$ cat src/rtl/program_loader_pkg.sv
// Shared types and constants for the boot-time program loader.
package program_loader_pkg;

  typedef enum logic [2:0] {
    StLenHi,
    StLenLo,
    StDataHi,
    StDataLo,
    StWrite,
    StCheck,
    StRun,
    StError
  } state_e;

  typedef enum logic [1:0] {
    ErrNone     = 2'd0,
    ErrBadLen   = 2'd1,
    ErrChecksum = 2'd2,
    ErrTimeout  = 2'd3
  } err_code_e;

  // Multi-byte fields (length and instruction words) arrive most-significant byte first.
  localparam int unsigned HiByteLsb = 8;
  localparam int unsigned LoByteLsb = 0;

  function automatic logic [15:0] be_word(input logic [7:0] hi, input logic [7:0] lo);
    return {hi, lo};
  endfunction

endpackage

$ cat src/rtl/program_loader_if.sv
// Byte-stream input and instruction-memory write port of the program loader.
interface program_loader_if #(
  parameter int unsigned ADDR_W = 12
);
  logic [7:0]        rx_data;
  logic              rx_valid;
  logic              rx_ready;
  logic [ADDR_W-1:0] mem_address;
  logic [15:0]       mem_data;
  logic              mem_write_enable;

  modport master (
    output rx_data, rx_valid,
    input  rx_ready, mem_address, mem_data, mem_write_enable
  );

  modport slave (
    input  rx_data, rx_valid,
    output rx_ready, mem_address, mem_data, mem_write_enable
  );
endinterface

$ cat src/rtl/loader_idle_timer.sv
// Counts idle cycles while enabled; expired fires on the TIMEOUT-th consecutive idle cycle.
module loader_idle_timer #(
  parameter int unsigned TIMEOUT = 65535
) (
  input  logic clk,
  input  logic reset,
  input  logic enable,
  input  logic clear,
  output logic expired
);
  localparam int unsigned CntW = $clog2(TIMEOUT + 1);
  localparam logic [CntW-1:0] LastCnt = CntW'(TIMEOUT - 1);

  logic [CntW-1:0] cnt_q, cnt_d;

  // An accepted byte in the same cycle wins over expiry.
  assign expired = enable && !clear && (cnt_q == LastCnt);

  always_comb begin
    cnt_d = cnt_q;
    if (!enable || clear) begin
      cnt_d = '0;
    end else if (!expired) begin
      cnt_d = cnt_q + CntW'(1);
    end
  end

  always_ff @(posedge clk or negedge reset) begin
    if (!reset) begin
      cnt_q <= '0;
    end else begin
      cnt_q <= cnt_d;
    end
  end
endmodule

$ cat src/rtl/program_loader.sv
// Boot loader: parses a checksummed byte frame into 16-bit instruction-memory writes and
// holds the CPU in reset until a frame has been accepted.
module program_loader
  import program_loader_pkg::*;
#(
  parameter int unsigned ADDR_W  = 12,
  parameter int unsigned DEPTH   = 4096,
  parameter int unsigned TIMEOUT = 65535
) (
  input  logic            clk,
  input  logic            reset,
  program_loader_if.slave bus,
  input  logic            reload,
  output logic            cpu_reset,
  output logic            done,
  output logic            error,
  output logic [1:0]      err_code
);

  state_e      state_q, state_d;
  err_code_e   err_q, err_d;
  logic [7:0]  len_hi_q, len_hi_d;
  logic [7:0]  xor_q, xor_d;
  logic [15:0] len_q, len_d;
  logic [15:0] idx_q, idx_d;
  logic [15:0] data_q, data_d;

  logic        accept;
  logic        timer_en;
  logic        timer_expired;
  logic        last_word;
  logic [15:0] len_word;

  assign bus.rx_ready = state_q inside {StLenHi, StLenLo, StDataHi, StDataLo, StCheck};
  assign accept       = bus.rx_valid && bus.rx_ready;
  assign timer_en     = state_q inside {StLenLo, StDataHi, StDataLo, StCheck};
  assign len_word     = be_word(len_hi_q, bus.rx_data);
  // Index is wider than the address so word 4095 compares correctly against N-1.
  assign last_word    = (idx_q == (len_q - 16'd1));

  loader_idle_timer #(
    .TIMEOUT(TIMEOUT)
  ) u_idle_timer (
    .clk    (clk),
    .reset  (reset),
    .enable (timer_en),
    .clear  (accept),
    .expired(timer_expired)
  );

  always_comb begin
    state_d  = state_q;
    err_d    = err_q;
    len_hi_d = len_hi_q;
    xor_d    = xor_q;
    len_d    = len_q;
    idx_d    = idx_q;
    data_d   = data_q;

    if (accept) begin
      xor_d = xor_q ^ bus.rx_data;
    end

    unique case (state_q)
      StLenHi: begin
        if (accept) begin
          len_hi_d = bus.rx_data;
          state_d  = StLenLo;
        end
      end
      StLenLo: begin
        if (accept) begin
          len_d = len_word;
          if ({16'd0, len_word} > DEPTH) begin
            state_d = StError;
            err_d   = ErrBadLen;
          end else if (len_word == 16'd0) begin
            state_d = StCheck;
          end else begin
            state_d = StDataHi;
          end
        end
      end
      StDataHi: begin
        if (accept) begin
          data_d[HiByteLsb +: 8] = bus.rx_data;
          state_d                = StDataLo;
        end
      end
      StDataLo: begin
        if (accept) begin
          data_d[LoByteLsb +: 8] = bus.rx_data;
          state_d                = StWrite;
        end
      end
      StWrite: begin
        idx_d   = idx_q + 16'd1;
        state_d = last_word ? StCheck : StDataHi;
      end
      StCheck: begin
        if (accept) begin
          if ((xor_q ^ bus.rx_data) == 8'h00) begin
            state_d = StRun;
          end else begin
            state_d = StError;
            err_d   = ErrChecksum;
          end
        end
      end
      StRun, StError: begin
        if (reload) begin
          state_d = StLenHi;
          err_d   = ErrNone;
          idx_d   = '0;
          xor_d   = '0;
        end
      end
      default: state_d = StLenHi;
    endcase

    // Only asserted in the in-frame states and never alongside an accepted byte.
    if (timer_expired) begin
      state_d = StError;
      err_d   = ErrTimeout;
    end
  end

  always_ff @(posedge clk or negedge reset) begin
    if (!reset) begin
      state_q  <= StLenHi;
      err_q    <= ErrNone;
      len_hi_q <= '0;
      xor_q    <= '0;
      len_q    <= '0;
      idx_q    <= '0;
      data_q   <= '0;
    end else begin
      state_q  <= state_d;
      err_q    <= err_d;
      len_hi_q <= len_hi_d;
      xor_q    <= xor_d;
      len_q    <= len_d;
      idx_q    <= idx_d;
      data_q   <= data_d;
    end
  end

  assign bus.mem_address      = idx_q[ADDR_W-1:0];
  assign bus.mem_data         = data_q;
  assign bus.mem_write_enable = (state_q == StWrite);
  assign cpu_reset            = (state_q != StRun);
  assign done                 = (state_q == StRun);
  assign error                = (state_q == StError);
  assign err_code             = err_q;

endmodule
$ cat src/flat_wrapper.sv
// flat-port wrapper written by rule: the top's interface ports become plain ports
module program_loader_flat import program_loader_pkg::*;
#(
  parameter int unsigned ADDR_W  = 12,
  parameter int unsigned DEPTH   = 4096,
  parameter int unsigned TIMEOUT = 65535
)
  (clk, reset, reload, cpu_reset, done, error, err_code, bus_rx_data, bus_rx_valid, bus_rx_ready, bus_mem_address, bus_mem_data, bus_mem_write_enable);
  program_loader_if #(.ADDR_W(ADDR_W)) bus_i ();
  input  logic clk;
  input  logic reset;
  input  logic reload;
  output logic cpu_reset;
  output logic done;
  output logic error;
  output logic [1:0] err_code;
  input wire logic [$bits(bus_i.rx_data)-1:0] bus_rx_data;
  input wire logic [$bits(bus_i.rx_valid)-1:0] bus_rx_valid;
  output wire logic [$bits(bus_i.rx_ready)-1:0] bus_rx_ready;
  output wire logic [$bits(bus_i.mem_address)-1:0] bus_mem_address;
  output wire logic [$bits(bus_i.mem_data)-1:0] bus_mem_data;
  output wire logic [$bits(bus_i.mem_write_enable)-1:0] bus_mem_write_enable;
  assign bus_i.rx_data = bus_rx_data;
  assign bus_i.rx_valid = bus_rx_valid;
  assign bus_rx_ready = bus_i.rx_ready;
  assign bus_mem_address = bus_i.mem_address;
  assign bus_mem_data = bus_i.mem_data;
  assign bus_mem_write_enable = bus_i.mem_write_enable;
  program_loader #(.ADDR_W(ADDR_W), .DEPTH(DEPTH), .TIMEOUT(TIMEOUT)) u_core (.clk(clk), .reset(reset), .bus(bus_i), .reload(reload), .cpu_reset(cpu_reset), .done(done), .error(error), .err_code(err_code));
endmodule
$ cat config.mk
export PLATFORM = ihp-sg13g2
export DESIGN_NAME = program_loader_flat
export DESIGN_NICKNAME = d
export VERILOG_FILES = /design/src/rtl/program_loader_pkg.sv /design/src/rtl/program_loader_if.sv /design/src/rtl/loader_idle_timer.sv /design/src/rtl/program_loader.sv /design/src/flat_wrapper.sv
export SDC_FILE = /design/constraint.sdc
export NUM_CORES = 1
export LEC_CHECK = 0
export ABC_AREA = 1
export BUFFER_PORTS_ARGS = -buffer_cell sg13g2_buf_2
export CAP_MARGIN = 5
export CORE_MARGIN = 17
export CORE_UTILIZATION = 50
export DETAILED_ROUTE_END_ITERATION = 8
export GPL_TIMING_DRIVEN = 0
export PLACE_DENSITY_LB_ADDON = 0.2
export RECOVER_POWER = 50
export SYNTH_ARGS = -nofsm -noshare
export SYNTH_HDL_FRONTEND = slang
export SYNTH_SLANG_ARGS = --single-unit
$ cat constraint.sdc
create_clock -name clk -period 3.24 [get_ports clk]
set_clock_uncertainty 0.15 [all_clocks]
set_input_delay 0.648 -clock clk [delete_from_list [all_inputs] [get_ports clk]]
set_output_delay 0.648 -clock clk [all_outputs]
set_load 0.01 [all_outputs]
$ cat ihp-sg13g2_excerpts/config.mk
# From ihp-sg13g2/config.mk (excerpt)
# A value set with ?= is a default, which the design's own settings replace.
export DONT_USE_CELLS += \
sg13g2_lgcp_1 \
sg13g2_sighold \
sg13g2_slgcp_1 \
sg13g2_dfrbp_2
export IO_PLACER_V ?= Metal2
export IO_PLACER_H ?= Metal3
export MIN_ROUTING_LAYER    ?= Metal2
export MAX_ROUTING_LAYER    ?= Metal5
$ cat ihp-sg13g2_excerpts/tech.lef
# From ihp-sg13g2/lef/sg13g2_tech.lef (excerpt)
LAYER Metal1
  TYPE ROUTING ;
  DIRECTION HORIZONTAL ;
  PITCH 0.42 ;
  WIDTH 0.16 ;
END Metal1
LAYER Metal2
  TYPE ROUTING ;
  DIRECTION VERTICAL ;
  PITCH 0.48 ;
  WIDTH 0.20 ;
END Metal2
LAYER Metal3
  TYPE ROUTING ;
  DIRECTION HORIZONTAL ;
  PITCH 0.42 ;
  WIDTH 0.20 ;
END Metal3
LAYER Metal4
  TYPE ROUTING ;
  DIRECTION VERTICAL ;
  PITCH 0.48 ;
  WIDTH 0.20 ;
END Metal4
LAYER Metal5
  TYPE ROUTING ;
  DIRECTION HORIZONTAL ;
  PITCH 0.42 ;
  WIDTH 0.20 ;
END Metal5
# From ihp-sg13g2/lef/sg13g2_stdcell.lef (excerpt)
SITE CoreSite
  CLASS CORE ;
  SIZE 0.48 BY 3.78 ;
END CoreSite
$ cat ihp-sg13g2_excerpts/setRC.tcl
# From ihp-sg13g2/setRC.tcl (excerpt)
# Resistance in kohm and capacitance in pF, per um of wire. Final timing uses extracted values instead.
set_layer_rc -layer Metal2 -resistance 2.53519E-03 -capacitance 1.69121E-04
set_layer_rc -layer Metal3 -resistance 1.54329E-03 -capacitance 1.82832E-04
set_layer_rc -layer Metal4 -resistance 6.31424E-04 -capacitance 1.66454E-04
set_layer_rc -layer Metal5 -resistance 6.84051E-04 -capacitance 8.57431E-05
set_wire_rc -signal -resistance 2.07259E-03 -capacitance 1.73072E-04
set_wire_rc -clock -resistance 2.48603E-03 -capacitance 1.44812E-04
$ cat ihp-sg13g2_excerpts/cells.lib
/* An excerpt, not the whole library; the values are those that the flow read. It holds, for a
   selection of cell families, the type with the most total area after synthesis of the first run.
   Some cells of the worst setup path after synthesis of the first run are included. Some of that
   path's arcs have their delay table, with only the index points near the path's slews and loads.
   Of an arc's conditions, only those that set its delay on the path are kept. Further tables are
   examples, with their first few index points only. Everything else is left out. */
/* ihp-sg13g2/lib/sg13g2_stdcell_typ_1p20V_25C.lib */
library (sg13g2_stdcell_typ_1p20V_25C) {
  delay_model : table_lookup;
  capacitive_load_unit (1,pf);
  leakage_power_unit : "1pW";
  time_unit : "1ns";
  voltage_unit : "1V";
  input_threshold_pct_fall : 50;
  input_threshold_pct_rise : 50;
  nom_temperature : 25;
  nom_voltage : 1.2;
  output_threshold_pct_fall : 50;
  output_threshold_pct_rise : 50;
  slew_lower_threshold_pct_fall : 20;
  slew_lower_threshold_pct_rise : 20;
  slew_upper_threshold_pct_fall : 80;
  slew_upper_threshold_pct_rise : 80;
  operating_conditions (sg13g2_stdcell_typ_1p20V_25C) {
    process : 1;
    temperature : 25;
    voltage : 1.2;
  }
  power_lut_template (POWER_7x7ds1) {
    variable_1 : input_transition_time;
    variable_2 : total_output_net_capacitance;
  }
  lu_table_template (TIMING_DELAY_7x7ds1) {
    variable_1 : input_net_transition;
    variable_2 : total_output_net_capacitance;
  }
  power_lut_template (passive_POWER_7x1ds1) {
    variable_1 : input_transition_time;
  }
  cell (sg13g2_dfrbpq_1) {
    area : 48.9888;
    cell_leakage_power : 510.516;
    pin (Q) {
      direction : "output";
      function : "IQ";
    }
    pin (CLK) {
      direction : "input";
      capacitance : 0.00276968;
      internal_power () {
        rise_power (passive_POWER_7x1ds1) {
          index_1 ("0.0186, 0.0966");
          values ( \
            "0.0110468, 0.0106605" \
          );
        }
      }
    }
    pin (D) {
      direction : "input";
      capacitance : 0.00141962;
    }
    pin (RESET_B) {
      direction : "input";
      capacitance : 0.00508666;
    }
    ff (IQ,IQN) {
      clear : "RESET_B'";
      clocked_on : "CLK";
      next_state : "D";
    }
  }
  cell (sg13g2_inv_1) {
    area : 5.4432;
    cell_leakage_power : 63.0032;
    pin (Y) {
      direction : "output";
      function : "!(A)";
      timing () {
        related_pin : "A";
        timing_sense : negative_unate;
        timing_type : combinational;
        cell_fall (TIMING_DELAY_7x7ds1) {
          index_1 ("0.0186, 0.0966");
          index_2 ("0.001, 0.0234");
          values ( \
            "0.0198838, 0.0721482", \
            "0.0396842, 0.11785" \
          );
        }
      }
    }
    pin (A) {
      direction : "input";
      capacitance : 0.00286745;
    }
  }
  cell (sg13g2_nand2_1) {
    area : 7.2576;
    cell_leakage_power : 81.2456;
    pin (Y) {
      direction : "output";
      function : "!(A*B)";
      internal_power () {
        related_pin : "B";
        rise_power (POWER_7x7ds1) {
          index_1 ("0.0186, 0.0966, 0.174");
          index_2 ("0.001, 0.0234, 0.039");
          values ( \
            "0.00191815, 0.00206323, 0.00203896", \
            "0.00176814, 0.00192937, 0.00193448", \
            "0.00188254, 0.00186873, 0.00190522" \
          );
        }
      }
    }
    pin (A) {
      direction : "input";
      capacitance : 0.00288593;
    }
    pin (B) {
      direction : "input";
      capacitance : 0.00297812;
    }
  }
  cell (sg13g2_nand2_2) {
    area : 10.8864;
    pin (Y) {
      direction : "output";
      function : "!(A*B)";
      timing () {
        related_pin : "A";
        timing_sense : negative_unate;
        timing_type : combinational;
        cell_fall (TIMING_DELAY_7x7ds1) {
          index_1 ("0.0186, 0.0966, 0.174");
          index_2 ("0.001, 0.0468");
          values ( \
            "0.027759, 0.128487", \
            "0.0486642, 0.169885", \
            "0.0604594, 0.205843" \
          );
        }
      }
      timing () {
        related_pin : "B";
        timing_sense : negative_unate;
        timing_type : combinational;
        cell_rise (TIMING_DELAY_7x7ds1) {
          index_1 ("0.0186, 0.0966");
          index_2 ("0.001, 0.0468");
          values ( \
            "0.0246127, 0.0903247", \
            "0.0487727, 0.133504" \
          );
        }
      }
    }
    pin (A) {
      direction : "input";
      capacitance : 0.00559162;
    }
    pin (B) {
      direction : "input";
      capacitance : 0.00571313;
    }
  }
  cell (sg13g2_nor2_2) {
    area : 10.8864;
    pin (Y) {
      direction : "output";
      function : "!(A+B)";
      timing () {
        related_pin : "B";
        timing_sense : negative_unate;
        timing_type : combinational;
        cell_rise (TIMING_DELAY_7x7ds1) {
          index_1 ("0.0186, 0.0966");
          index_2 ("0.001, 0.0234, 0.039");
          values ( \
            "0.0310609, 0.0993172, 0.144975", \
            "0.0515849, 0.133242, 0.179925" \
          );
        }
      }
    }
    pin (A) {
      direction : "input";
      capacitance : 0.00580332;
    }
    pin (B) {
      direction : "input";
      capacitance : 0.00560432;
    }
  }
  cell (sg13g2_o21ai_1) {
    area : 9.072;
    cell_leakage_power : 126.64;
    pin (Y) {
      direction : "output";
      function : "!((A1+A2)*B1)";
    }
    pin (A1) {
      direction : "input";
      capacitance : 0.00337155;
    }
    pin (A2) {
      direction : "input";
      capacitance : 0.0033406;
    }
    pin (B1) {
      direction : "input";
      capacitance : 0.00320963;
    }
  }
  cell (sg13g2_xor2_1) {
    area : 14.5152;
    pin (X) {
      direction : "output";
      function : "(A^B)";
      timing () {
        related_pin : "B";
        timing_sense : positive_unate;
        timing_type : combinational;
        when : "!A";
        cell_fall (TIMING_DELAY_7x7ds1) {
          index_1 ("0.0186, 0.0966");
          index_2 ("0.001, 0.0234");
          values ( \
            "0.0809645, 0.141876", \
            "0.112178, 0.174534" \
          );
        }
      }
    }
    pin (A) {
      direction : "input";
      capacitance : 0.00574527;
    }
    pin (B) {
      direction : "input";
      capacitance : 0.00513561;
    }
  }
}
==> Word-level counts from Yosys, hierarchy flattened <==
Index checks and enable logic that the tools add are counted.
Widths: inputs -> output; s select.
{ "word_totals": {"ff_bits": 85, "inputBits": 12} }
{ "op_classes": {"bitwise": 1, "n_reduce_logical": 21, "n_mux": 26, "n_addsub": 3, "n_eq_ne": 20, "n_lt_le_gt_ge": 1} }
{ "ops": {"columns": ["operator", "count"], "rows": [
  ["$mux 16", 3],
  ["$add 16x1->16 const B", 2],
  ["$pmux 16 s2", 1],
  ["$mux 3", 10],
  ["$ne 3x3->1 const B", 9],
  ["$mux 8", 3],
  ["$pmux 3 s7", 1],
  ["$eq 16x16->1", 1],
  ["$eq 16x16->1 const B", 1],
  ["$gt 16x13->1 const B", 1],
  ["$logic_not 16->1", 1],
  ["$sub 16x1->16 const B", 1],
  ["$eq 3x3->1 const B", 4],
  ["$mux 2", 6],
  ["$reduce_and 6->1", 2],
  ["$reduce_and 2->1", 5],
  ["$logic_not 8->1", 1],
  ["$reduce_bool 4->1", 2],
  ["$xor 8x8->8", 1],
  ["$eq 3x2->1 const B", 2],
  ["$pmux 2 s3", 1],
  ["$reduce_bool 5->1", 1],
  ["$eq 3x1->1 const B", 1],
  ["$logic_and 1x1->1", 3],
  ["8 further kinds", 9]
]} }

==> Depth between registers and ports, before layout <==
Gate-level depths: netlist of the first run.
{ "logic_depth": {"depth_word": 8, "mapped_depth": 19, "mapped_depth_nobuf": 18} }

==> By module <==
A second synthesis of the first run with hierarchy kept.
{ "hier_totals": {"cells_unflattened": 553, "hier_area_um2": 8037.7} }
{ "by_module_without_submodules": {"columns": ["module", "cells_each", "n_inst", "area_per_inst_um2", "seq_area_each_um2"], "rows": [
  ["program_loader", 455, 1, 6564.4, 3380.2],
  ["loader_idle_timer", 98, 1, 1473.3, 783.8]
]} }

==> Least setup slack after synthesis of the first run <==
No wires, ideal clock.
{ "synth_timing": {"path_kind": "in2reg", "start": "in reload", "end": "reg u_core.idx_q[15]", "slack_ns": 1.111, "setup_ns": 0.120, "path_stages": 17, "t_arrival_ns": 1.859, "required_ns": 2.970, "path_cell_list": "inv_1 -> nand2_2 -> nand2_2 -> nor3_2 -> nand2_2 -> nor4_2 -> nand2_2 -> nor2_2 -> nand2_2 -> nor2_2 -> nand2_2 -> nor2_2 -> nand2_2 -> nor2b_2 -> nand2_2 -> xor2_1 -> nor2_2"} }
{ "synth_via": {"elab_chain_cells": 2} }
{ "synth_lines": {"columns": ["element", "line", "source"], "rows": [
  ["start: declaration", "flat_wrapper.sv:12", "input logic reload;"],
  ["$ne 2x2->1 (no line)", null, null],
  ["$reduce_and 2->1 (no line)", null, null],
  ["end signal: assignment", "program_loader.sv:143", "idx_q <= idx_d;"],
  ["end: declaration", "program_loader.sv:25", "logic [15:0] idx_q, idx_d;"]
]} }
Every way passes these cells.
A chain may end at the register's enable or synchronous reset.

==> Worst setup path in the final report of the first run <==
{ "layout_timing": {"start": "reg u_core.state_q[1]", "end": "reg u_core.idx_q[15]"} }
{ "layout_via": {"elab_chain_cells": 4, "word_cells_on_any_way": 8, "classes_between": "4 x eq/ne; 1 x mux; 3 x reduce/logical"} }
{ "layout_lines": {"columns": ["element", "line", "source"], "rows": [
  ["start: declaration", "program_loader.sv:20", "state_e state_q, state_d;"],
  ["start signal: assignment", "program_loader.sv:130", "state_q <= StLenHi;"],
  ["start signal: assignment", "program_loader.sv:138", "state_q <= state_d;"],
  ["$eq 3x3->1", "program_loader.sv:64", "unique case (state_q)"],
  ["$reduce_or 2->1", "program_loader.sv:64", null],
  ["$ne 2x2->1 (no line) / $reduce_bool 2->1 (equally long branches)", null, null],
  ["$reduce_and 2->1 (no line)", null, null]
]} }
Parallel ways exist; a longest one is shown, timed or not.

==> Use of the excerpt's cells after synthesis of the first run <==
{ "synth_cells_by_type": {"columns": ["cell_type", "count", "total_area_um2"], "rows": [
  ["dfrbpq_1", 85, 4164.0],
  ["nand2_1", 103, 747.5],
  ["o21ai_1", 53, 480.8],
  ["inv_1", 80, 435.5],
  ["xor2_1", 10, 145.2],
  ["nand2_2", 10, 108.9],
  ["nor2_2", 6, 65.3],
  ["other types (23)", 212, 2001.3],
  ["total", 559, 8148.5]
]} }

==> Slew, load and delay along the worst setup path after synthesis of the first run <==
No wires, ideal clock.
{ "synth_path_start": {"path_kind": "in2reg", "input_arrival_ns": 0.6480} }
{ "synth_path_arcs": {"columns": ["cell_type", "pins", "edges", "in_slew_ns", "load_cap_pF", "arc_delay_ns", "out_arrival_ns"], "rows": [
  ["inv_1", "A to Y", "rise to fall", 0.0000, 0.0085, 0.0307, 0.6787],
  ["nand2_2", "B to Y", "fall to rise", 0.0287, 0.0090, 0.0396, 0.7183],
  ["nand2_2", "A to Y", "rise to fall", 0.0333, 0.0082, 0.0482, 0.7666],
  ["nor3_2", "C to Y", "fall to rise", 0.0425, 0.0117, 0.1022, 0.8688],
  ["nand2_2", "A to Y", "rise to fall", 0.1118, 0.0138, 0.0863, 0.9550],
  ["nor4_2", "D to Y", "fall to rise", 0.0675, 0.0117, 0.1425, 1.0976],
  ["nand2_2", "A to Y", "rise to fall", 0.1619, 0.0083, 0.0811, 1.1787],
  ["nor2_2", "B to Y", "fall to rise", 0.0606, 0.0117, 0.0781, 1.2568],
  ["nand2_2", "A to Y", "rise to fall", 0.0720, 0.0083, 0.0603, 1.3170],
  ["nor2_2", "B to Y", "fall to rise", 0.0462, 0.0117, 0.0732, 1.3902],
  ["nand2_2", "A to Y", "rise to fall", 0.0698, 0.0083, 0.0596, 1.4498],
  ["nor2_2", "B to Y", "fall to rise", 0.0458, 0.0117, 0.0730, 1.5228],
  ["nand2_2", "A to Y", "rise to fall", 0.0697, 0.0083, 0.0597, 1.5826],
  ["nor2b_2", "A to Y", "fall to rise", 0.0460, 0.0122, 0.0726, 1.6552],
  ["nand2_2", "A to Y", "rise to fall", 0.0720, 0.0073, 0.0578, 1.7130],
  ["xor2_1", "B to X", "fall to fall", 0.0436, 0.0055, 0.1032, 1.8162],
  ["nor2_2", "B to Y", "fall to rise", 0.0563, 0.0014, 0.0424, 1.8585]
]} }
{ "synth_capture": {"t_arrival_ns": 1.8585, "required_ns": 2.9698, "slack_ns": 1.1112} }

==> results of run 1 <==
[cell type report]
class | count | area [µm²]
clock inverters | 11 | 59.9
flip-flops and latches | 85 | 4160
multi-input cells | 364 | 3240
clock buffers | 17 | 392
plain buffers | 26 | 227
fillers | 907 | 6740
inverters | 84 | 472
repair buffers | 69 | 564
[how the worst min path moves through the flow]
stage	start	endpoint	slack, ns	cells past startpoint
2_1_floorplan	u_core.u_idle_timer.cnt_q[0]	u_core.u_idle_timer.cnt_q[0]	0.12	1
3_3_place_gp	u_core.bus.mem_data[8]	u_core.bus.mem_data[8]	0.13	2
3_5_place_dp	u_core.err_code[0]	u_core.err_code[0]	0.13	2
4_1_cts	u_core.bus.mem_data[1]	u_core.bus.mem_data[1]	0.14	2
5_1_grt	u_core.bus.mem_data[6]	u_core.bus.mem_data[6]	0.16	2
6_report	u_core.bus.mem_data[1]	u_core.bus.mem_data[1]	0.14	2
[per-stage QoR]
step / total power, mW / setup slack (ns) / cell area [µm²] / cells
after CTS: 3.76 / 1.12 / 9180 / 656
after global placement: 3.04 / 0.853 / 8560 / 604
after detailed placement: 3.09 / 0.785 / 8730 / 628
after floorplan: 2.75 / 1.11 / 8150 / 559
final: 3.70 / 0.906 / 9120 / 656
after global routing: 3.93 / 0.653 / 9120 / 656
[logic make-up after synthesis]
logic type	Yosys count	synth area share
buffers and inverters	110	0.0886
AOI/OAI and AO/OA	72	0.0815
and+or+nand+nor	267	0.274
muxes	1	0.00223
xor gates and xnor gates	24	0.0428
DFF	85	0.511
[sequential cells by signal, summed over array words and instances (netlist names)]
name / count
u_core.u_idle_timer.cnt_q: 16
u_core.err_code: 2
u_core.state_q: 3
u_core.len_q: 16
u_core.len_hi_q: 8
u_core.idx_q: 16
u_core.xor_q: 8
u_core.bus.mem_data: 16
[power by group through the flow]
| stage | sequential [mW] | combinational (mW) | clock [mW] |
|---|---|---|---|
| after floorplan | 2.03 | 0.715 | 0 |
| after global placement | 2.05 | 0.989 | 0 |
| after detailed placement | 2.06 | 1.03 | 0 |
| after CTS | 2.04 | 1.04 | 0.684 |
| after global routing | 2.07 | 1.14 | 0.724 |
| final | 2.03 | 1.00 | 0.668 |
[cell usage after synthesis, types with 9 or more instances]
cell type | n | share of area
sg13g2_nand2_1 | 103 | 0.092
sg13g2_dfrbpq_1 | 85 | 0.51
sg13g2_inv_1 | 80 | 0.053
sg13g2_nor2_1 | 57 | 0.051
sg13g2_o21ai_1 | 53 | 0.059
sg13g2_nor3_1 | 41 | 0.046
sg13g2_buf_1 | 24 | 0.021
sg13g2_a21oi_1 | 17 | 0.019
sg13g2_nand3_1 | 16 | 0.018
sg13g2_xnor2_1 | 14 | 0.025
sg13g2_nand2_2 | 10 | 0.013
sg13g2_xor2_1 | 10 | 0.018
sg13g2_nand4_1 | 9 | 0.012
[routing by layer]
layer / up-vias / routed length, µm / GRT usage / part of all wire
Metal1: 2019 / - / - / -
Metal2: 1697 / 7900 / 0.201 / 0.55
Metal3: 49 / 6270 / 0.123 / 0.43
Metal4: 0 / 273 / 0 / 0.019
Metal5: - / 0 / 0 / 0
[worst max-delay path, stage by stage (launching register included)]
cell             delay [ns]
sg13g2_dfrbpq_1        0.17
sg13g2_buf_1           0.12
sg13g2_inv_1           0.09
sg13g2_a21oi_2         0.10
sg13g2_nand2_1         0.14
sg13g2_nor3_1          0.19
sg13g2_nand2_1         0.17
sg13g2_nor4_2          0.19
sg13g2_nand2_2         0.10
sg13g2_nor2_2          0.09
sg13g2_nand2_2         0.07
sg13g2_nor2_2          0.09
sg13g2_nand2_2         0.07
sg13g2_nor2_2          0.08
sg13g2_nand2_2         0.07
sg13g2_nor2b_2         0.09
sg13g2_nand2_2         0.07
sg13g2_xor2_1          0.11
sg13g2_nor2_2          0.06
==> tab_implementation.tex, run 1 <==
\begin{tabular}{lr}
\hline
Metric & Value \\
\hline
\multicolumn{2}{l}{\textbf{Logic synthesis}} \\
Main synth FF type & sg13g2\_dfrbpq\_1 \\
Seq cells post-synth & 85 \\
Count of distinct cell types in the synthesized netlist & 30 \\
Net count after synthesis & 571 \\
Syn. warnings & 1 \\
Register area share after synthesis & 0.511 \\
Area of the mapped netlist & 0.00815 mm² \\
Post-Syn Area per Cell & 14.6 µm² \\
Synth Instances & around 560 \\
\multicolumn{2}{l}{\textbf{Drt}} \\
DRC marker count from the first detailed-route iteration & between 200 and 250 \\
Count of vias placed by the detailed router & approximately 3800 \\
Per-cell via count in the routed design & approximately 5.7 \\
Routed Wire Length & approximately 14000 µm \\
Drt first pass iters & 4 \\
DRC violation count after routing & 0 \\
Routed WL per cell & about 22 µm \\
Routed Antenna Nets & 0 \\
\multicolumn{2}{l}{\textbf{Pwr}} \\
Proportion of power drawn by flip-flops and latches & 0.549 \\
Part of the power in the clock network & 0.180 \\
Pwr per Cell Area & approximately 410 mW/mm² \\
P\_int & approximately 2.7 mW \\
Switch share & 0.277 \\
Combinational group share of total power & 0.270 \\
Peak VDD IR & 0.00621 V \\
Net load switching power & a little over 1 mW \\
Leakage power & roughly 460 nW \\
\multicolumn{2}{l}{\textbf{Setup path}} \\
Worst-case reg-to-reg path depth & 18 \\
Endpoint of the most critical setup path & u\_core.idx\_q[15] \\
Critical path class & reg -> reg \\
Setup slack of the worst register-to-register path & 0.91 ns \\
CP Launch Type & flop \\
R2r startpoint & u\_core.state\_q[1] \\
Critical path peak fanout & 6 \\
Startpoint of the most critical setup path & u\_core.state\_q[1] \\
Endpoint of the worst-slack reg-to-reg timing path & u\_core.idx\_q[15] \\
Nature of the critical path endpoint & flop \\
Required time of the critical path & $\sim$3.3 ns \\
CP Data Arrival Time & roughly 2.4 ns \\
\multicolumn{2}{l}{\textbf{Run status}} \\
Failing checks & max-fanout violations \\
Result of the run & complete, but fails checks \\
\multicolumn{2}{l}{\textbf{STA}} \\
Final hold violation count & 0 \\
Max-fanout violation count & 1 \\
Achievable Freq & around 430 MHz \\
Slew Limit Headroom & 0.865 \\
Final period util & 0.720 \\
Final worst path period need & roughly 2.3 ns \\
Worst slew pin tran & 0.338 ns \\
Final hold slack & about 0.14 ns \\
Setup TNS after final layout & 0 ns \\
Final setup violation count & 0 \\
Setup repair after global routing missed its margin & no \\
Number of max-slew violations in the final report & 0 \\
\multicolumn{2}{l}{\textbf{Global routing}} \\
First-pass GRT wire length & between 20000 and 25000 µm \\
Largest net degree at the start of global routing & 17 \\
Number of global-route vias before repair & around 4000 \\
Overall routing resource usage & 0.0789 \\
Number of antenna violations at the first check in global routing & 0 \\
Total congestion overflow after global routing & 0 \\
\multicolumn{2}{l}{\textbf{Floorplanning}} \\
Chip width & 162 µm \\
Die ar. & 0.0261 mm² \\
Area of the placeable core & 0.0159 mm² \\
Effective utilization at floorplan & 0.514 \\
DIE HEIGHT & $\sim$160 µm \\
Boundary Pins & 47 \\
Placement Rows & 33 \\
Tapcell Cnt & 0 \\
\multicolumn{2}{l}{\textbf{Clock tree}} \\
Number of buffers inserted for hold repair after clock tree synthesis & 0 \\
CTS H-tree lvls & 4 \\
Clock tree from TritonCTS & done \\
Total CTS buffers & 17 \\
Latest clock arrival within the worst-skew pair & approximately 0.33 ns \\
Library cell used as clock root buffer & sg13g2\_buf\_4 \\
Count of buffers added by post-CTS timing repair for setup & 0 \\
CTS Buffer Depth & 2 \\
CTS-repair resized insts & 0 \\
Clock-pin slew on the worst setup and hold paths & around 0.04 ns \\
Number of sinks handled by clock tree synthesis & 85 \\
\multicolumn{2}{l}{\textbf{Cells and area}} \\
Final core utilization & 0.575 \\
Top library cells by usage in the layout, fill and taps aside & sg13g2\_nand2\_1 (106), sg13g2\_inv\_1 (93), sg13g2\_dfrbpq\_1 (85) \\
Fraction of layout instances using a drive strength above 1 & 0.111 \\
Most frequent standard cell in the layout excluding fill and tap cells & sg13g2\_nand2\_1 \\
Antenna diode instance count & 0 \\
Layout Nets & roughly 660 \\
P\&R area growth vs syn & 12.0\% \\
\multicolumn{2}{l}{\textbf{Worst hold path}} \\
Tightest Hold Check Type & reg -> reg \\
\multicolumn{2}{l}{\textbf{Placement}} \\
Global placement routability congestion & about 0.48 \\
Half-perimeter wire length after placement & around 11000 µm \\
Number of input and output port buffers inserted & 45 \\
\multicolumn{2}{l}{\textbf{Run}} \\
Number of maximum-capacitance violations & 0 \\
\hline
\end{tabular}
No activity file was read; power rests on OpenSTA's default activity.
==> run 2: changes to the inputs <==
clock period = 2 ns   (was 3.24 ns; I/O delays follow)
==> tab_implementation.tex, run 2 (synthesis results as in run 1) <==
\begin{tabular}{lr}
\hline
Metric & Value \\
\hline
\multicolumn{2}{l}{\textbf{Global routing}} \\
First-pass GRT wire length & 24800 µm (+3.9\%) \\
Number of antenna violations at the first check in global routing & 0 (unchanged) \\
Largest net degree at the start of global routing & 17 (unchanged) \\
Total congestion overflow after global routing & 0 (unchanged) \\
Number of global-route vias before repair & 4075 (+3.5\%) \\
Overall routing resource usage & 0.0821 (+0.00324) \\
\multicolumn{2}{l}{\textbf{STA}} \\
Setup repair after global routing missed its margin & yes \\
Final setup violation count & 2 (+2) \\
Slew Limit Headroom & 0.861 (-0.00423) \\
Smallest setup slack after layout & -0.0255 ns (-0.931 ns) \\
Final hold violation count & 0 (unchanged) \\
Worst slew pin tran & 0.349 ns (+0.0106 ns) \\
Final hold slack & 0.136 ns (-0.0000170 ns) \\
Number of max-slew violations in the final report & 0 (unchanged) \\
Final worst path period need & 2.03 ns (-0.309 ns) \\
Final period util & 1.01 (+0.292) \\
Achievable Freq & 494 MHz (+15\%) \\
Max-fanout violation count & 1 (unchanged) \\
\multicolumn{2}{l}{\textbf{Setup path}} \\
Critical path peak fanout & 5 (-1) \\
CP Launch Type & flop \\
Crit-path max cell delay & 0.20 ns (about the same) \\
Required time of the critical path & 2.05 ns (-1.25 ns) \\
CP Data Arrival Time & 2.08 ns (-0.31 ns) \\
Nature of the critical path endpoint & flop \\
Critical Path, Cell by Cell & nor2\_2 > nand4\_1 > buf\_2 > nor3\_2 > nand4\_1 > buf\_2 > nor3\_2 > nand3\_1 > buf\_2 > nand2\_2 > nand3\_1 > nand2\_2 > nand4\_1 > a21oi\_1 \\
Critical path class & reg -> reg \\
Slowest cell on the critical path & sg13g2\_dfrbpq\_2 \\
\multicolumn{2}{l}{\textbf{Clock tree}} \\
Number of sinks handled by clock tree synthesis & 85 (unchanged) \\
Clock-pin slew on the worst setup and hold paths & 0.03 ns (about the same) \\
Library cell used as clock root buffer & sg13g2\_buf\_4 \\
CTS H-tree lvls & 4 (unchanged) \\
Latest clock arrival within the worst-skew pair & 0.33 ns (about the same) \\
Clock tree from TritonCTS & done \\
Total CTS buffers & 17 (unchanged) \\
Number of buffers inserted for hold repair after clock tree synthesis & 0 (unchanged) \\
CTS Buffer Depth & 2 (unchanged) \\
\multicolumn{2}{l}{\textbf{Cells and area}} \\
Multi-input logic area & 0.00332 mm² (+2.5\%) \\
P\&R area growth vs syn & 16.9\% \\
Layout Nets & 700 (+6.2\%) \\
Top library cells by usage in the layout, fill and taps aside & sg13g2\_buf\_1 (101), sg13g2\_nand2\_1 (98), sg13g2\_inv\_1 (91) \\
Fraction of layout instances using a drive strength above 1 & 0.138 (+0.0265) \\
Antenna diode instance count & 0 (unchanged) \\
Most frequent standard cell in the layout excluding fill and tap cells & sg13g2\_buf\_1 \\
Seq. cell area & 0.00417 mm² (+0.22\%) \\
Count of fill cells added during filler insertion & 894 (-1.4\%) \\
Non-filler cells in the finished layout & 697 (+6.3\%) \\
\multicolumn{2}{l}{\textbf{Floorplanning}} \\
Area of the placeable core & 0.0159 mm² (unchanged) \\
Boundary Pins & 47 (unchanged) \\
Effective utilization at floorplan & 0.514 (unchanged) \\
Tapcell Cnt & 0 (unchanged) \\
Placement Rows & 33 (unchanged) \\
Die ar. & 0.0261 mm² (unchanged) \\
DIE HEIGHT & 162 µm (unchanged) \\
Chip width & 162 µm (unchanged) \\
\multicolumn{2}{l}{\textbf{Drt}} \\
Routed WL per cell & 22.2 µm (+0.64\%) \\
Drt first pass iters & 4 (unchanged) \\
Routed Antenna Nets & 0 (unchanged) \\
Per-cell via count in the routed design & 5.75 (+0.19\%) \\
DRC marker count from the first detailed-route iteration & 222 (-2.6\%) \\
Routed Wire Length & 15400 µm (+6.9\%) \\
Count of vias placed by the detailed router & 4008 (+6.5\%) \\
DRC violation count after routing & 0 (unchanged) \\
\multicolumn{2}{l}{\textbf{Run}} \\
Number of maximum-capacitance violations & 0 (unchanged) \\
\multicolumn{2}{l}{\textbf{Run status}} \\
Failing checks & max-fanout violations, negative setup slack \\
Result of the run & complete, but fails checks \\
\multicolumn{2}{l}{\textbf{Pwr}} \\
Pwr per Cell Area & 649 mW/mm² (+60\%) \\
Leakage power & 435 nW (-4.8\%) \\
Peak VDD IR & 0.00817 V (+31\%) \\
\multicolumn{2}{l}{\textbf{Placement}} \\
Global placement routability congestion & 0.477 (unchanged) \\
Number of input and output port buffers inserted & 45 (unchanged) \\
Half-perimeter wire length after placement & 11400 µm (unchanged) \\
\# placed instances & 628 (unchanged) \\
\multicolumn{2}{l}{\textbf{Worst hold path}} \\
Tightest Hold Check Type & reg -> reg \\
\hline
\end{tabular}
[run 2: cell count changes in the layout (fill, tap and decap cells not counted), moves of 2 or more]
cell             delta
sg13g2_buf_1       +42
sg13g2_buf_2        -2
sg13g2_dfrbpq_1     -5
sg13g2_dfrbpq_2     +5
sg13g2_inv_1        -2
sg13g2_nand2_1      -8
sg13g2_nand2_2      +8
sg13g2_nor2_1       -4
sg13g2_nor2_2       +4
sg13g2_nor3_1       -3
sg13g2_nor3_2       +3
[run 2: path summary, 6_finish.rpt]
path,endpoint,startpoint,cells after the start,slack (ns)
hold / removal,u_core.bus.mem_data[1],u_core.bus.mem_data[1],2,0.14
setup / recovery,u_core.state_q[0],u_core.len_q[0],14,-0.03
min in group asynchronous,u_core.u_idle_timer.cnt_q[5],reset,2,0.31
max in group asynchronous,u_core.idx_q[10],reset,4,0.80
hold reg to reg,u_core.bus.mem_data[1],u_core.bus.mem_data[1],2,0.14
setup reg to reg,u_core.state_q[0],u_core.len_q[0],14,-0.03
[run 2: layout make-up]
class                   count  share of cell area
plain buffers              26              0.0255
clock buffers              17              0.0411
clock inverters            11             0.00628
inverters                  84              0.0503
multi-input cells         364               0.349
flip-flops and latches     85               0.438
repair buffers            110              0.0901
[run 2: report_power, final]
part | total, mW | internal (mW) | switching, mW
clock network | 1.08 | 0.619 | 0.464
registers | 3.31 | 3.06 | 0.246
logic | 1.79 | 0.749 | 1.04
[run 2: metrics by stage]
step	setup WS [ns]	setup TNS [ns]	area, µm²	total power [mW]	util
floorplan	0.119	0	8150	4.45	-
global placement	-0.139	-0.402	8560	4.92	0.539
detailed placement	-0.207	-0.658	8730	5.00	0.550
CTS	-0.00316	-0.00316	9360	6.13	0.590
global route	-0.209	-0.679	9530	6.55	0.601
finish	-0.0255	-0.0453	9530	6.18	0.601
[run 2: metal layers]
layer	share of wire	wire length, µm	track usage
Metal5	0.0023	36	0
Metal4	0.028	438	0.00175
Metal3	0.42	6420	0.125
Metal2	0.55	8550	0.212
[run 2: critical path: cells and delay by family (launching register included)]
kind	cells	cell delay (ns)
compound gates	1	0.12
simple gates	10	1.08
flops	1	0.20
buf+inv	3	0.36
[run 2: what timing repair did]
item | 4_1_cts | 5_1_grt
endpoints found under the setup margin | 4 | 11
pin swaps | 13 | 19
setup buffers | 24 | 21
resized for setup | 1 | 20
endpoints found under the hold margin | 0 | 0
==> run 3: changes to the inputs <==
ABC_AREA = unset   (was 1)
BUFFER_PORTS_ARGS = unset   (was -buffer_cell sg13g2_buf_2)
CORE_UTILIZATION = 40   (was 50)
DONT_BUFFER_PORTS = 1   (was unset)
==> tab_implementation.tex, run 3 <==
\begin{tabular}{lr}
\hline
Metric & Value \\
\hline
\multicolumn{2}{l}{\textbf{Placement}} \\
Global placement routability congestion & 0.509 (+6.8\%) \\
Half-perimeter wire length after placement & 10200 µm (-10\%) \\
Worst Setup Slack post-DPL & 0.125 ns (+0.333 ns) \\
Number of input and output port buffers inserted & 0 (-100\%) \\
\multicolumn{2}{l}{\textbf{Drt}} \\
Routed Wire Length & 13900 µm (-9.9\%) \\
DRC marker count from the first detailed-route iteration & 127 (-43\%) \\
Per-cell via count in the routed design & 6.29 (+9.3\%) \\
Count of vias placed by the detailed router & 3244 (-19\%) \\
Routed WL per cell & 27.0 µm (+22\%) \\
Routed Antenna Nets & 0 (unchanged) \\
DRC violation count after routing & 0 (unchanged) \\
Drt first pass iters & 4 (unchanged) \\
\multicolumn{2}{l}{\textbf{Cells and area}} \\
Fraction of layout instances using a drive strength above 1 & 0.0736 (-0.0641) \\
Antenna diode instance count & 0 (unchanged) \\
Final core utilization & 0.459 (-0.141) \\
Count of fill cells added during filler insertion & 1185 (+33\%) \\
Most frequent standard cell in the layout excluding fill and tap cells & sg13g2\_dfrbpq\_1 \\
Layout Nets & 519 (-26\%) \\
Multi-input logic area & 0.00376 mm² (+13\%) \\
P\&R area growth vs syn & 10.3\% \\
Top library cells by usage in the layout, fill and taps aside & sg13g2\_dfrbpq\_1 (85), sg13g2\_nor2\_1 (55), sg13g2\_buf\_1 (44) \\
Seq. cell area & 0.00416 mm² (-0.22\%) \\
\multicolumn{2}{l}{\textbf{STA}} \\
Setup repair after global routing missed its margin & no \\
Max-fanout violation count & 1 (unchanged) \\
Number of max-slew violations in the final report & 0 (unchanged) \\
Achievable Freq & 571 MHz (+16\%) \\
Setup TNS after final layout & 0 ns (+0.0453 ns) \\
Final hold violation count & 0 (unchanged) \\
Final period util & 0.876 (-0.137) \\
Slew Limit Headroom & 0.865 (+0.00403) \\
Smallest setup slack after layout & 0.248 ns (+0.274 ns) \\
Final worst path period need & 1.75 ns (-0.274 ns) \\
Final setup violation count & 0 (-2) \\
Worst slew pin tran & 0.339 ns (-0.0101 ns) \\
\multicolumn{2}{l}{\textbf{Global routing}} \\
Total congestion overflow after global routing & 0 (unchanged) \\
Number of global-route vias before repair & 3414 (-16\%) \\
First-pass GRT wire length & 22000 µm (-11\%) \\
Overall routing resource usage & 0.0602 (-0.0219) \\
Largest net degree at the start of global routing & 86 (+69) \\
Number of antenna violations at the first check in global routing & 0 (unchanged) \\
\multicolumn{2}{l}{\textbf{Logic synthesis}} \\
Count of distinct cell types in the synthesized netlist & 33 (+10\%) \\
Synth Instances & 480 (-14\%) \\
Dominant cell by count in the synthesized netlist & sg13g2\_dfrbpq\_1 \\
Area contributors post-synth & sg13g2\_dfrbpq\_1 (49\%), sg13g2\_mux2\_1 (9.0\%), sg13g2\_xor2\_1 (6.9\%), sg13g2\_nor2\_1 (4.7\%), sg13g2\_buf\_1 (3.1\%) \\
Most numerous cell types in the synthesized netlist & sg13g2\_dfrbpq\_1 (85), sg13g2\_nor2\_1 (55), sg13g2\_mux2\_1 (42) \\
Syn. warnings & 1 (unchanged) \\
Register area share after synthesis & 0.493 (-0.0179) \\
Cell accounting for the most synthesized area & sg13g2\_dfrbpq\_1 \\
Area of the mapped netlist & 0.00844 mm² (+3.6\%) \\
Seq cells post-synth & 85 (unchanged) \\
Post-Syn Area per Cell & 17.6 µm² (+21\%) \\
Net count after synthesis & 492 (-14\%) \\
Main synth FF type & sg13g2\_dfrbpq\_1 \\
Share of the synthesized area in the top cell type & 0.493 (-0.0179) \\
\multicolumn{2}{l}{\textbf{Clock tree}} \\
Total CTS buffers & 17 (unchanged) \\
Clock-pin slew on the worst setup and hold paths & 0.03 ns (about the same) \\
Number of buffers inserted for hold repair after clock tree synthesis & 0 (unchanged) \\
Latest clock arrival within the worst-skew pair & 0.30 ns (-0.03 ns) \\
Clock tree from TritonCTS & done \\
Count of buffers added by post-CTS timing repair for setup & 0 (-100\%) \\
Number of sinks handled by clock tree synthesis & 85 (unchanged) \\
CTS H-tree lvls & 4 (unchanged) \\
CTS Buffer Depth & 2 (unchanged) \\
CTS-repair resized insts & 0 (-1) \\
Library cell used as clock root buffer & sg13g2\_buf\_8 \\
\multicolumn{2}{l}{\textbf{Run}} \\
Number of maximum-capacitance violations & 0 (unchanged) \\
\multicolumn{2}{l}{\textbf{Run status}} \\
Failing checks & max-fanout violations \\
Result of the run & complete, but fails checks \\
\multicolumn{2}{l}{\textbf{Floorplanning}} \\
DIE HEIGHT & 179 µm (+11\%) \\
Area of the placeable core & 0.0203 mm² (+28\%) \\
Placement Rows & 37 (+12\%) \\
Tapcell Cnt & 0 (unchanged) \\
Effective utilization at floorplan & 0.417 (-0.0970) \\
Boundary Pins & 47 (unchanged) \\
Chip width & 179 µm (+11\%) \\
Die ar. & 0.0321 mm² (+23\%) \\
\multicolumn{2}{l}{\textbf{Pwr}} \\
Peak VDD IR & 0.00639 V (-22\%) \\
Leakage power & 740 nW (+70\%) \\
Pwr per Cell Area & 729 mW/mm² (+12\%) \\
\multicolumn{2}{l}{\textbf{Setup path}} \\
CP Launch Type & flop \\
R2r startpoint & u\_core.len\_q[1] \\
Critical path peak fanout & 8 (+3) \\
Nature of the critical path endpoint & output pin \\
Required time of the critical path & 1.45 ns (-0.60 ns) \\
Startpoint of the most critical setup path & u\_core.state\_q[1] \\
Critical path class & reg -> out \\
CP Data Arrival Time & 1.20 ns (-0.88 ns) \\
Setup slack of the worst register-to-register path & 0.36 ns (+0.39 ns) \\
\multicolumn{2}{l}{\textbf{Worst hold path}} \\
Tightest Hold Check Type & in -> async \\
\hline
\end{tabular}
[run 3: cell families after synthesis]
family,synth area share
flip-flops,0.493
XOR/XNOR,0.0963
buffers and inverters,0.0612
multiplexers,0.0997
AO/OA/AOI/OAI,0.0522
AND/OR/NAND/NOR,0.197
[run 3: path summary, 6_finish.rpt]
check,cells after the start,to
max reg2reg,7,u_core.state_q[2]
max in group asynchronous,0,u_core.xor_q[1]
min reg2reg,1,u_core.len_q[15]
max,6,done
min,0,u_core.u_idle_timer.cnt_q[9]
min in group clk,3,u_core.idx_q[0]
[run 3: critical path, cell delays in order (launching register included)]
cell,delay (ns)
sg13g2_dfrbpq_1,0.17
sg13g2_buf_4,0.11
sg13g2_buf_2,0.09
sg13g2_buf_1,0.17
sg13g2_nand2_1,0.12
sg13g2_nand2b_1,0.16
sg13g2_inv_1,0.09
[run 3: final cells by class]
class | instances | share of cell area
Multi-Input combinational cell | 330 | 0.404
Clock inverter | 11 | 0.00643
Timing Repair Buffer | 8 | 0.00624
Buffer | 50 | 0.0468
Sequential cell | 85 | 0.447
Clock buffer | 17 | 0.0805
Inverter | 15 | 0.00877
[run 3: per-stage QoR]
step	total power, mW	hold slack [ns]	cells	area (µm²)
2_1_floorplan	4.67	0.148	480	8440
3_3_place_gp	5.00	0.168	480	8440
3_5_place_dp	5.06	0.171	488	8500
4_1_cts	6.85	0.0878	516	9310
5_1_grt	7.13	0.0498	516	9310
6_report	6.79	0.0575	516	9310
[run 3: report_power, final]
group | switching, mW | total [mW] | internal (mW)
combinational | 0.722 | 1.55 | 0.831
clock | 0.553 | 1.77 | 1.21
sequential | 0.358 | 3.47 | 3.11
total | 1.63 | 6.79 | 5.16
[run 3: per-layer routing]
| layer | wire, µm | vias to the layer above | track usage | part of all wire |
|---|---|---|---|---|
| Metal5 | 0 | - | 0 | 0 |
| Metal1 | - | 1735 | - | - |
| Metal2 | 7460 | 1464 | 0.146 | 0.54 |
| Metal4 | 180 | 0 | 0 | 0.013 |
| Metal3 | 6280 | 45 | 0.0997 | 0.45 |
